<file path="config.mk">
export PLATFORM = ihp-sg13g2
export DESIGN_NAME = adc_sample_buffer_flat
export DESIGN_NICKNAME = d
export VERILOG_FILES = /design/src/rtl/fft_pkg.sv /design/src/rtl/adc_sample_buffer_if.sv /design/src/rtl/adc_spi_rx.sv /design/src/rtl/adc_sample_buffer.sv /design/src/flat_wrapper.sv
export SDC_FILE = /design/constraint.sdc
export NUM_CORES = 1
export LEC_CHECK = 0
export BUFFER_PORTS_ARGS = -buffer_cell sg13g2_buf_2
export CORE_UTILIZATION = 30
export CTS_BUF_LIST = sg13g2_buf_4
export DETAILED_ROUTE_END_ITERATION = 8
export GPL_ROUTABILITY_DRIVEN = 1
export MAX_ROUTING_LAYER = Metal4
export SYNTH_ARGS = -nofsm -noshare
export SYNTH_HDL_FRONTEND = slang
export SYNTH_SLANG_ARGS = --single-unit
</file>
<file path="constraint.sdc">
create_clock -name clk -period 1.3 [get_ports clk]
set_input_delay 0.13 -clock clk [delete_from_list [all_inputs] [get_ports clk]]
set_output_delay 0.13 -clock clk [all_outputs]
set_load 0.005 [all_outputs]
</file>
<file path="src/rtl/fft_pkg.sv">
// Shared constants and state types for the ADC front end and the FFT blocks.
// Sample width, transform size and FSM encodings live here.
package fft_pkg;

    localparam int N_POINTS = 16;
    localparam int LOG2N    = 4;
    localparam int DATA_W   = 16;

    typedef enum logic [1:0] {
        S_GAP,
        S_LOW,
        S_HIGH
    } spi_state_t;

    typedef enum logic [1:0] {
        B_IDLE,
        B_BURST,
        B_WAIT
    } burst_state_t;

endpackage

</file>
<file path="src/rtl/adc_sample_buffer_if.sv">
// Loader bus between the sample buffer and the FFT core.
// The buffer drives insert_data/addr/data_in; the FFT answers with fft_finish.
interface adc_sample_buffer_if;
    import fft_pkg::*;

    logic              insert_data;
    logic [LOG2N-1:0]  addr;
    logic [DATA_W-1:0] data_in;
    logic              fft_finish;

    modport master (
        output insert_data,
        output addr,
        output data_in,
        input  fft_finish
    );

    modport slave (
        input  insert_data,
        input  addr,
        input  data_in,
        output fft_finish
    );

endinterface

</file>
<file path="src/rtl/adc_spi_rx.sv">
// SPI master for a serial ADC: frames CS, generates SCLK, shifts MISO in
// and turns each offset-binary result into a sign-extended sample.
module adc_spi_rx
    import fft_pkg::*;
#(
    parameter int CLK_DIV    = 4,
    parameter int FRAME_BITS = 16,
    parameter int ADC_BITS   = 12,
    parameter int CS_HIGH    = 8
) (
    input  logic              clk,
    input  logic              rst_n,
    input  logic              adc_miso,
    output logic              adc_sclk,
    output logic              adc_cs,
    output logic [DATA_W-1:0] sample,
    output logic              sample_dv
);

    localparam int CMAX = (CS_HIGH > CLK_DIV) ? CS_HIGH : CLK_DIV;
    localparam int CW   = $clog2(CMAX + 1);
    localparam int BW   = $clog2(FRAME_BITS + 1);

    localparam logic [CW-1:0] GAP_LAST = CW'(CS_HIGH - 1);
    localparam logic [CW-1:0] DIV_LAST = CW'(CLK_DIV - 1);
    localparam logic [BW-1:0] BIT_LAST = BW'(FRAME_BITS - 1);

    spi_state_t          state;
    logic [CW-1:0]       cnt;
    logic [BW-1:0]       nbit;
    logic [ADC_BITS-1:0] shift;

    always_ff @(posedge clk) begin
        if (!rst_n) begin
            state     <= S_GAP;
            cnt       <= '0;
            nbit      <= '0;
            shift     <= '0;
            adc_sclk  <= 1'b0;
            adc_cs    <= 1'b1;
            sample    <= '0;
            sample_dv <= 1'b0;
        end else begin
            sample_dv <= 1'b0;
            unique case (state)
                S_GAP: begin
                    if (cnt == GAP_LAST) begin
                        cnt    <= '0;
                        adc_cs <= 1'b0;
                        state  <= S_LOW;
                    end else begin
                        cnt <= cnt + 1'b1;
                    end
                end
                S_LOW: begin
                    if (cnt == DIV_LAST) begin
                        cnt      <= '0;
                        adc_sclk <= 1'b1;
                        shift    <= {shift[ADC_BITS-2:0], adc_miso};
                        state    <= S_HIGH;
                    end else begin
                        cnt <= cnt + 1'b1;
                    end
                end
                S_HIGH: begin
                    if (cnt == DIV_LAST) begin
                        cnt      <= '0;
                        adc_sclk <= 1'b0;
                        if (nbit == BIT_LAST) begin
                            // MSB flip maps offset-binary onto two's complement
                            nbit      <= '0;
                            adc_cs    <= 1'b1;
                            sample    <= {{(DATA_W-ADC_BITS){~shift[ADC_BITS-1]}},
                                          ~shift[ADC_BITS-1],
                                          shift[ADC_BITS-2:0]};
                            sample_dv <= 1'b1;
                            state     <= S_GAP;
                        end else begin
                            nbit  <= nbit + 1'b1;
                            state <= S_LOW;
                        end
                    end else begin
                        cnt <= cnt + 1'b1;
                    end
                end
                default: state <= S_GAP;
            endcase
        end
    end

endmodule

</file>
<file path="src/rtl/adc_sample_buffer.sv">
// Ping-pong sample buffer: collects ADC samples into two banks and bursts
// each full bank into the FFT loader, pacing bursts on fft_finish.
module adc_sample_buffer
    import fft_pkg::*;
#(
    parameter int CLK_DIV    = 4,
    parameter int FRAME_BITS = 16,
    parameter int ADC_BITS   = 12,
    parameter int CS_HIGH    = 8
) (
    input  logic clk,
    input  logic rst_n,
    input  logic adc_miso,
    output logic adc_sclk,
    output logic adc_cs,
    output logic sample_dv,
    output logic overrun,
    adc_sample_buffer_if.master ld
);

    localparam logic [LOG2N-1:0] LAST = LOG2N'(N_POINTS - 1);

    logic [DATA_W-1:0] sample;
    logic [DATA_W-1:0] bank [2][N_POINTS];
    logic [1:0]        full;
    logic              wr_bank;
    logic              rd_bank;
    logic [LOG2N-1:0]  wr_idx;
    logic [LOG2N-1:0]  rd_idx;
    burst_state_t      bstate;
    logic              wr_en;

    adc_spi_rx #(
        .CLK_DIV    (CLK_DIV),
        .FRAME_BITS (FRAME_BITS),
        .ADC_BITS   (ADC_BITS),
        .CS_HIGH    (CS_HIGH)
    ) u_rx (
        .clk       (clk),
        .rst_n     (rst_n),
        .adc_miso  (adc_miso),
        .adc_sclk  (adc_sclk),
        .adc_cs    (adc_cs),
        .sample    (sample),
        .sample_dv (sample_dv)
    );

    assign wr_en = sample_dv && !full[wr_bank];

    always_ff @(posedge clk) begin
        if (wr_en) begin
            bank[wr_bank][wr_idx] <= sample;
        end
    end

    always_ff @(posedge clk) begin
        if (!rst_n) begin
            full           <= '0;
            wr_bank        <= 1'b0;
            wr_idx         <= '0;
            rd_bank        <= 1'b0;
            rd_idx         <= '0;
            bstate         <= B_IDLE;
            overrun        <= 1'b0;
            ld.insert_data <= 1'b0;
            ld.addr        <= '0;
            ld.data_in     <= '0;
        end else begin
            // full is the pre-edge value, so a bank freed this cycle still drops
            if (sample_dv) begin
                if (full[wr_bank]) begin
                    overrun <= 1'b1;
                end else begin
                    wr_idx <= wr_idx + 1'b1;
                    if (wr_idx == LAST) begin
                        full[wr_bank] <= 1'b1;
                        wr_bank       <= ~wr_bank;
                    end
                end
            end
            unique case (bstate)
                B_IDLE: begin
                    ld.insert_data <= 1'b0;
                    ld.addr        <= '0;
                    ld.data_in     <= '0;
                    if (full[rd_bank]) begin
                        rd_idx <= '0;
                        bstate <= B_BURST;
                    end
                end
                B_BURST: begin
                    ld.insert_data <= 1'b1;
                    ld.addr        <= rd_idx;
                    ld.data_in     <= bank[rd_bank][rd_idx];
                    rd_idx         <= rd_idx + 1'b1;
                    if (rd_idx == LAST) begin
                        full[rd_bank] <= 1'b0;
                        rd_bank       <= ~rd_bank;
                        bstate        <= B_WAIT;
                    end
                end
                B_WAIT: begin
                    ld.insert_data <= 1'b0;
                    ld.addr        <= '0;
                    ld.data_in     <= '0;
                    if (ld.fft_finish) begin
                        bstate <= B_IDLE;
                    end
                end
                default: bstate <= B_IDLE;
            endcase
        end
    end

endmodule

</file>
<file path="src/flat_wrapper.sv">
// flat-port wrapper written by rule: the top's interface ports become plain ports
module adc_sample_buffer_flat import fft_pkg::*;
#(
    parameter int CLK_DIV    = 4,
    parameter int FRAME_BITS = 16,
    parameter int ADC_BITS   = 12,
    parameter int CS_HIGH    = 8
)
  (clk, rst_n, adc_miso, adc_sclk, adc_cs, sample_dv, overrun, ld_insert_data, ld_addr, ld_data_in, ld_fft_finish);
  adc_sample_buffer_if ld_i ();
  input  logic clk;
  input  logic rst_n;
  input  logic adc_miso;
  output logic adc_sclk;
  output logic adc_cs;
  output logic sample_dv;
  output logic overrun;
  output wire logic [$bits(ld_i.insert_data)-1:0] ld_insert_data;
  output wire logic [$bits(ld_i.addr)-1:0] ld_addr;
  output wire logic [$bits(ld_i.data_in)-1:0] ld_data_in;
  input wire logic [$bits(ld_i.fft_finish)-1:0] ld_fft_finish;
  assign ld_insert_data = ld_i.insert_data;
  assign ld_addr = ld_i.addr;
  assign ld_data_in = ld_i.data_in;
  assign ld_i.fft_finish = ld_fft_finish;
  adc_sample_buffer #(.CLK_DIV(CLK_DIV), .FRAME_BITS(FRAME_BITS), .ADC_BITS(ADC_BITS), .CS_HIGH(CS_HIGH)) u_core (.clk(clk), .rst_n(rst_n), .adc_miso(adc_miso), .adc_sclk(adc_sclk), .adc_cs(adc_cs), .sample_dv(sample_dv), .overrun(overrun), .ld(ld_i));
endmodule
</file>
==> results of run 1 <==
==> worst max-delay path, cell delays in order, from the launching register on <==
cell and delay, ns:
dfrbpq_2 0.22, buf_8 0.10, buf_16 0.08, mux4_1 0.28, mux2_1 0.14, a221oi_1 0.26
buf_2 0.16, a21oi_2 0.05
==> flip-flops by register name, summed over array words and instances (netlist names), 4 cells and up, named ones only <==
register and count:
u_core.u_rx.cnt 4, u_core.wr_idx 4, u_core.u_rx.nbit 5, u_core.rd_idx 4, u_core.ld.addr 4, u_core.bank 384, u_core.u_rx.shift 12, u_core.ld.data_in 12
u_core.u_rx.sample 12
==> where the power goes <==
group	internal (W)	switching, W
registers	0.0189	0.00000760
logic	0.0000263	0.000197
clock network	0.00332	0.00362
==> metrics by stage <==
stage | TNS [ns] | instance area, um^2 | worst slack [ns] | std cells | hold slack [ns]
global placement | -9.844 | 44140 | -0.1165 | 2178 | 0.2735
CTS | -2.579 | 46920 | -0.07982 | 2362 | 0.1724
detailed placement | -13.40 | 44150 | -0.1866 | 2180 | 0.2779
floorplan | -0.2750 | 42400 | -0.007765 | 2021 | 0.2358
global route | -24.13 | 47890 | -0.1422 | 2389 | 0.1550
finish | -3.586 | 47890 | -0.09074 | 2389 | 0.2062
==> layout make-up <==
class                      instances  area [um^2]  area share (%)
antenna                            1        5.443         0.01137
timing repair buffer             392         5614           11.72
multi-input combinational        914        14660           30.62
clock inverter                    46        295.7          0.6175
clock buffer                     113         1640           3.425
sequential                       455        22300           46.56
tie                              455         3302           6.895
inverter                          13        72.58          0.1515
==> kinds of logic (layout without fill, tap and decap cells) <==
kind of cell           Yosys count  after routing  synth area share (%)
AND/OR/NAND/NOR                245            245                 5.823
buffers and inverters          197            564                 5.702
other                            1            456               0.01856
multiplexers                   499            499                 26.79
XOR/XNOR                        12             12                0.4454
AO/OA/AOI/OAI                  158            158                 4.223
flip-flops                     455            455                 57.00
==> cell usage after synthesis, drive strengths merged, types with 20 or more instances <==
library cell	count
buf	184
and2	25
mux2	428
a221oi	20
nand2	52
a22oi	35
nand2b	55
dfrbpq	455
nor2	51
mux4	71
o21ai	52
a21oi	38
==> routing by layer <==
layer | vias up | share of wire, % | track usage [%] | routed length [um]
Metal2 | 6399 | 53 | 15.23 | 40920
Metal1 | 7165 | - | - | -
Metal4 | 0 | 1.7 | 0.06651 | 1337
Metal5 | - | 0 | - | 0
Metal3 | 224 | 46 | 10.63 | 35660
==> what timing repair did <==
action / 4_1_cts / 5_1_grt
hold buffers: 3 / 0
gates resized for setup: 78 / 92
pin swaps: 39 / 46
setup buffers: 22 / 28
endpoints found under the setup margin: 266 / 395
endpoints found under the hold margin: 25 / 0
==> how the worst max path moves through the flow <==
stage,to,slack [ns],depth (start not counted)
after floorplan,u_core.bank[1][198],-0.008,9
after global placement,u_core.ld.data_in[0],-0.12,8
after global routing,u_core.bank[0][102],-0.14,8
after detailed placement,u_core.ld.data_in[2],-0.19,9
after CTS,u_core.bank[0][212],-0.08,6
final,u_core.ld.data_in[7],-0.09,7
==> summary.txt, run 1 <==
Top_reg_cell synth - dfrbpq_1
Most frequent cells in the layout - tiehi, dfrbpq_1, mux2_1, buf_1, buf_4
Vias per inst - 5.771
Pre-Repair DR Iteration Count - 5
Pwr dens - 544.0 nW/um^2
IO buf count - 28
Via Count - 13,790
Max-slew headroom - 84.25%
WHS Endpoint - u_core.u_rx.shift[0]
DRC errors left - 0
Final period util - 107.0%
Die H - 396.1 um
RePlAce Congestion - 0.5859
Leak - 5399 nW
Final Skew - 0.02964 ns
Clock root buffer - buf_4
Worst Setup Slack, final - -0.09074 ns
Fill count - 7,828
CTS tree - built
Die area - 156,900 um^2
Yosys top cell by area - dfrbpq_1
Detailed placer's ending HPWL - 58,840 um
Max Slew Vio Count - 0
Mean Syn Cell Area - 24.96 um^2
Clk sinks - 455
Io pins - 29
R2R cell count - 7
Final Hold Violating Endpoints - 0
Synth warn - 1
Mapped Cells - 1,567
Finish-stage setup viols - 151
All-Layer GR Usage - 8.799%
Std cell rows - 95
RSZ-0062 raised after global routing - yes
Routed wire length - 77,920 um
Failing checks - max-fanout violations, negative setup slack
Status - finished with violations
Initial Util - 30.21%
Worst setup startpoint - u_core.rd_idx[1]
Clk buf depth - 3
Placeable Area - 129,400 um^2
NumNets Final - 2,334
Top cells by area, synth - dfrbpq_1, mux2_1, mux4_1
Most common cell after layout, fill and taps aside - tiehi
Final core occ - 37.00%
Fmax - 719.0 MHz
Arrival time at the worst endpoint - 1.80 ns
Layout cell share with drive strength beyond 1 - 18.59%
Peak VDD IR - 0.005846 V
Initial antenna violation count - 1
FF+latch count, synth - 455
Startpoint Class - flip-flop
Post-DRT Antenna Nets - 0
Initial DRC count - 611
CTS clk-pin slew, worst paths - 0.05 ns
Worst hold stages - 4
Post-synthesis sequential area ratio - 57.00%
CP Class - reg2reg
Minimum clock period - 1.391 ns
Max Cap Violations - 0
Hold_sp - adc_miso
Synth top area share - 57.00%
Critical Path End Type - flip-flop
Clk Latency, worst-skew pair - 0.53 ns
Tapcell Cnt - 0
Number of max-fanout violations in the final report - 1
CTS Buf Count - 99
H-tree depth - 4
Grt total ovfl - 0
Slew @ Worst Pin - 0.3950 ns
CP required - 1.71 ns
Worst reg-to-reg setup slack - -0.09 ns
Die Width - 396.1 um
Routed WL per cell - 32.62 um
Synth cell types - 38
Total power - 0.02605 W
Mapped cell area - 39,110 um^2
Min-delay worst type - in2reg
Largest net degree at the start of global routing - 17
Area growth from synthesis to layout - 22.46%
Worst reg2reg path startpoint - u_core.rd_idx[1]
Vias in the first global route - 14,990
Global-route wire length before repair - 115,200 um
Reg-to-Reg End - u_core.ld.data_in[7]
Peak fanout along the critical path - 6
No activity file was read; power rests on OpenSTA's default activity.
==> inputs of run 2 (changes only) <==
Clock period 1.3 ns to 1.5 ns, I/O delays scaled along.
==> run 2 against run 1 <==
Compared with the run above: the flow finishes with violations (max-fanout violations); critical endpoint is now u_core.ld.data_in[2]; count of clock-buffer cells in the layout stayed put; clock power is 15% lower; total power is 14% lower; routed wire length is 5.4% lower; sequential power is 13% lower; die area stayed put; critical path depth is 1 lower; sequential share of layout area is 2.8 points higher; highest routed layer unchanged; largest cell class unchanged; clock skew hardly changed; design area is 5.7% lower.
==> summary.txt, run 2 (synthesis gave the netlist of run 1 again) <==
Most frequent cells in the layout - tiehi, dfrbpq_1, mux2_1, buf_1, buf_4
Most common cell after layout, fill and taps aside - tiehi
Placeable Area - 129,400 um^2
Die Width - 396.1 um
CP required - 1.88 ns
Area growth from synthesis to layout - 15.43%
All-Layer GR Usage - 8.423%
Clk sinks - 455
Vias in the first global route - 14,640
DR WL Metal4 - 770 um
Detailed placer's ending HPWL - 56,290 um
Final period util - 99.75%
Fmax - 668.3 MHz
IO buf count - 28
Largest net degree at the start of global routing - 17
Number of max-fanout violations in the final report - 1
Vias per inst - 5.745
Finish-stage setup viols - 0
Io pins - 29
Status - finished with violations
Via Count - 13,130
Max Slew Vio Count - 0
Minimum clock period - 1.496 ns
Length of routed Metal3 wiring - 34,450 um
Worst Setup Slack, final - 0.003771 ns
Slew @ Worst Pin - 0.3690 ns
NumNets Final - 2,238
Leak - 5495 nW
Min-delay worst type - in2reg
Worst hold margin - 0.2129 ns
Startpoint Class - flip-flop
Clock root buffer - buf_4
CTS tree - built
Peak VDD IR - 0.006628 V
Die area - 156,900 um^2
Max-slew headroom - 85.28%
Antenna Diode Count - 0
DRC errors left - 0
Clk buf depth - 3
Global-route wire length before repair - 110,800 um
Metal2 Wirelength - 38,510 um
Die H - 396.1 um
H-tree depth - 4
RePlAce Congestion - 0.5713
Post-DRT Antenna Nets - 0
Final Hold Violating Endpoints - 0
Critical Path End Type - flip-flop
Std cell rows - 95
Pre-Repair DR Iteration Count - 4
Initial DRC count - 529
CTS clk-pin slew, worst paths - 0.05 ns
Max Cap Violations - 0
Routed wire length - 73,730 um
Routed WL per cell - 32.25 um
Layout cell share with drive strength beyond 1 - 14.04%
Max reg flops - 384
Setup TNS - 0 ns
Reg with most FFs - u_core.bank
Grt total ovfl - 0
Peak fanout along the critical path - 8
Failing checks - max-fanout violations
CP Class - reg2reg
Tapcell Cnt - 0
Initial Util - 30.21%
CTS Buf Count - 100
Initial antenna violation count - 0
Final Skew - 0.02985 ns
Pwr dens - 497.9 nW/um^2
Arrival time at the worst endpoint - 1.87 ns
Pre-CTS setup slack - -0.07615 ns
Clk Latency, worst-skew pair - 0.53 ns
run 2: final cells by class:
cell class | count | area (um^2)
multi-input cells | 914 | 14600
flip-flops and latches | 455 | 22290
tie cells | 455 | 3302
clock buffers | 113 | 1640
repair buffers | 295 | 2985
inverters | 13 | 70.76
fillers | 8027 | 84300
clock inverters | 41 | 257.6
run 2: final timing paths:
| check | start | to | slack [ns] | cells past startpoint |
|---|---|---|---|---|
| worst min-delay path | adc_miso | u_core.u_rx.shift[0] | 0.21 | 4 |
| worst min register to register | u_core.u_rx.nbit[4] | u_core.u_rx.nbit[4] | 0.30 | 1 |
| worst max register to register | u_core.rd_idx[0] | u_core.ld.data_in[2] | 0.004 | 6 |
| worst max-delay path | u_core.rd_idx[0] | u_core.ld.data_in[2] | 0.004 | 6 |
run 2: worst max-delay path, stage by stage, from the launching register on:
cell,delay (ns)
dfrbpq_1,0.23
buf_8,0.12
buf_2,0.12
buf_1,0.21
and2_1,0.21
a221oi_1,0.33
a21oi_1,0.13
run 2: metrics by stage:
stage	utilization, %	instances	total power [W]	cell area, um^2
after global placement	33.14	2116	0.01675	42900
after floorplan	-	2021	0.01673	42400
after detailed placement	33.14	2116	0.01675	42900
after CTS	34.69	2274	0.02252	44910
after global routing	34.87	2286	0.02309	45140
final	34.87	2286	0.02248	45140
run 2: metal layers:
| layer | up-vias | track usage [%] | share of wire [%] |
|---|---|---|---|
| Metal2 | 6029 | 14.35 | 52 |
| Metal5 | - | - | 0 |
| Metal4 | 0 | 0.04522 | 1.0 |
| Metal1 | 6977 | - | - |
| Metal3 | 126 | 10.37 | 47 |
run 2: where the power goes:
group          internal [W]  total [W]  switching, W
combinational     0.0000220   0.000190      0.000168
sequential           0.0164     0.0164    0.00000526
clock               0.00286    0.00592       0.00305
total                0.0192     0.0225       0.00323
run 2: timing repair:
action                     in CTS  in global routing
pin swaps                       5                 15
setup endpoints to repair      21                262
gates resized for setup        11                 30
hold buffers                    3                  0
setup buffers                   1                 12
hold endpoints to repair       23                  0
==> inputs of run 3 (changes only) <==
Settings changed: GPL_TIMING_DRIVEN set to 0.
==> run 3 against run 2 <==
Compared with the run above: the flow finishes with violations (max-fanout violations, negative setup slack); sequential cell count stayed put; clock power is 1% higher; sequential power barely moved; total power rose by 0.40%; clock skew shrank 0.0076 ns; via count increased by 11%; design area grew 6.1%; critical path depth increased by 3; setup slack worse by 0.0047 ns; die area unchanged; largest power group unchanged.
==> summary.txt, run 3 (synthesis gave the netlist of run 1 again) <==
Via Count - 14,600
Worst reg-to-reg setup slack - -0.0009 ns
Die area - 156,900 um^2
Leak - 5405 nW
Initial DRC count - 927
Minimum clock period - 1.501 ns
Slew @ Worst Pin - 0.3648 ns
IO buf count - 27
Routed wire length - 101,000 um
Critical Path End Type - flip-flop
Placeable Area - 129,400 um^2
Pre-Repair DR Iteration Count - 5
Std cell rows - 95
DRC errors left - 0
Max Cap Violations - 0
Min-delay worst type - in2reg
Fin area - 47,910 um^2
Routed WL per cell - 42.44 um
Max reg flops - 384
Detailed placer's ending HPWL - 79,170 um
All-Layer GR Usage - 11.32%
Largest net degree at the start of global routing - 17
Worst reg2reg path startpoint - u_core.rd_idx[1]
Vias in the first global route - 15,350
Initial antenna violation count - 1
Reg-to-Reg End - u_core.ld.data_in[3]
Most common cell after layout, fill and taps aside - tiehi
Post-DRT Antenna Nets - 0
Hold_sp - rst_n
Pwr dens - 470.9 nW/um^2
RePlAce Congestion - 0.5695
Clk Latency, worst-skew pair - 0.49 ns
Max Slew Vio Count - 0
RSZ-0062 raised after global routing - yes
Peak fanout along the critical path - 8
Clk sinks - 455
Initial Util - 30.21%
WHS Endpoint - u_core.rd_idx[1]
CP required - 1.85 ns
Finish-stage setup viols - 1
Clock root buffer - buf_4
Startpoint Class - flip-flop
Most frequent cells in the layout - tiehi, dfrbpq_1, mux2_1, buf_1, buf_4
Failing checks - max-fanout violations, negative setup slack
Max-slew headroom - 85.45%
Layout cell share with drive strength beyond 1 - 16.60%
Global-route wire length before repair - 139,500 um
Peak VDD IR - 0.007392 V
CP Class - reg2reg
Status - finished with violations
Number of max-fanout violations in the final report - 1
NumNets Final - 2,330
CTS tree - built
Final period util - 100.1%
Fmax - 666.3 MHz
Final Skew - 0.02224 ns
H-tree depth - 4
CTS clk-pin slew, worst paths - 0.05 ns
Arrival time at the worst endpoint - 1.85 ns
Vias per inst - 6.135
CTS Buf Count - 98
Clk buf depth - 3
Die H - 396.1 um
Tapcell Cnt - 0
Worst hold stages - 3
Io pins - 29
Worst Setup Slack, final - -0.0008946 ns
Grt total ovfl - 0
Final Hold Violating Endpoints - 0
Final core occ - 37.01%
Area growth from synthesis to layout - 22.51%
Placed Area - 43,560 um^2
R2R cell count - 9
Reg with most FFs - u_core.bank
Die Width - 396.1 um
run 3: cell count changes in the layout (fill, tap and decap cells not counted), moves of 3 or more:
| cell | before | now |
|---|---|---|
| buf_16 | 0 | 27 |
| dfrbpq_2 | 1 | 4 |
| buf_4 | 138 | 155 |
| buf_2 | 89 | 58 |
| inv_2 | 13 | 8 |
| dfrbpq_1 | 454 | 451 |
| buf_1 | 149 | 170 |
| buf_8 | 29 | 90 |
| inv_1 | 39 | 44 |
run 3: what timing repair did:
item,CTS,global route
gates resized for setup,218,68
pin swaps,33,35
setup buffers,46,16
hold buffers,2,0
endpoints found under the setup margin,316,288
hold endpoints to repair,2,0
run 3: worst max-delay path by stage:
stage / startpoint / slack [ns] / cells past startpoint / end
after floorplan: u_core.full[0] / 0.18 / 9 / u_core.bank[1][210]
after global placement: flip-flop / -0.26 / 6 / u_core.ld.data_in[9]
after detailed placement: flip-flop / -0.80 / 11 / u_core.ld.data_in[6]
after CTS: flip-flop / -0.03 / 9 / u_core.ld.data_in[6]
after global routing: flip-flop / -0.009 / 9 / u_core.ld.data_in[6]
final: u_core.rd_idx[1] / -0.0009 / 9 / u_core.ld.data_in[3]
run 3: through the flow:
stage	hold slack (ns)	instances	TNS, ns	setup slack, ns	total power, W
2_1_floorplan	0.2558	2021	0	0.1847	0.01673
3_3_place_gp	0.2752	2048	-1.804	-0.2569	0.01675
3_5_place_dp	0.2822	2173	-82.99	-0.8032	0.01676
4_1_cts	0.02417	2370	-0.02599	-0.02599	0.02249
5_1_grt	0.003753	2380	-0.02955	-0.008789	0.02305
6_report	0.06490	2380	-0.0008946	-0.0008946	0.02257
run 3: area by class of cell:
cell class              count  area (um^2)
multi-input cells         914        14610
inverters                  13        70.76
plain buffers             173         2404
flip-flops and latches    455        22300
clock inverters            40        237.7
repair buffers            216         3346
fillers                  7808        81530
tie cells                 455         3302
clock buffers             113         1640
diodes                      1        5.443
run 3: critical path: stages, from the launching register on:
cell      delay [ns]
dfrbpq_2        0.20
buf_8           0.09
buf_8           0.09
buf_16          0.09
buf_16          0.08
buf_8           0.09
mux4_1          0.14
mux2_1          0.14
a221oi_1        0.30
a21oi_1         0.14
run 3: report_power, final:
group / internal (W) / switching, W / total (W)
registers: 0.0164 / 0.00000215 / 0.0164
logic: 0.0000256 / 0.000181 / 0.000207
clock network: 0.00285 / 0.00315 / 0.00600
total: 0.0192 / 0.00333 / 0.0226
run 3: per-layer routing:
| metal | routed length (um) | vias to the layer above | track usage [%] |
|---|---|---|---|
| Metal1 | - | 7179 | - |
| Metal2 | 49380 | 6964 | 18.79 |
| Metal3 | 46500 | 458 | 13.71 |
| Metal4 | 5119 | 0 | 0.8513 |
| Metal5 | 0 | - | - |
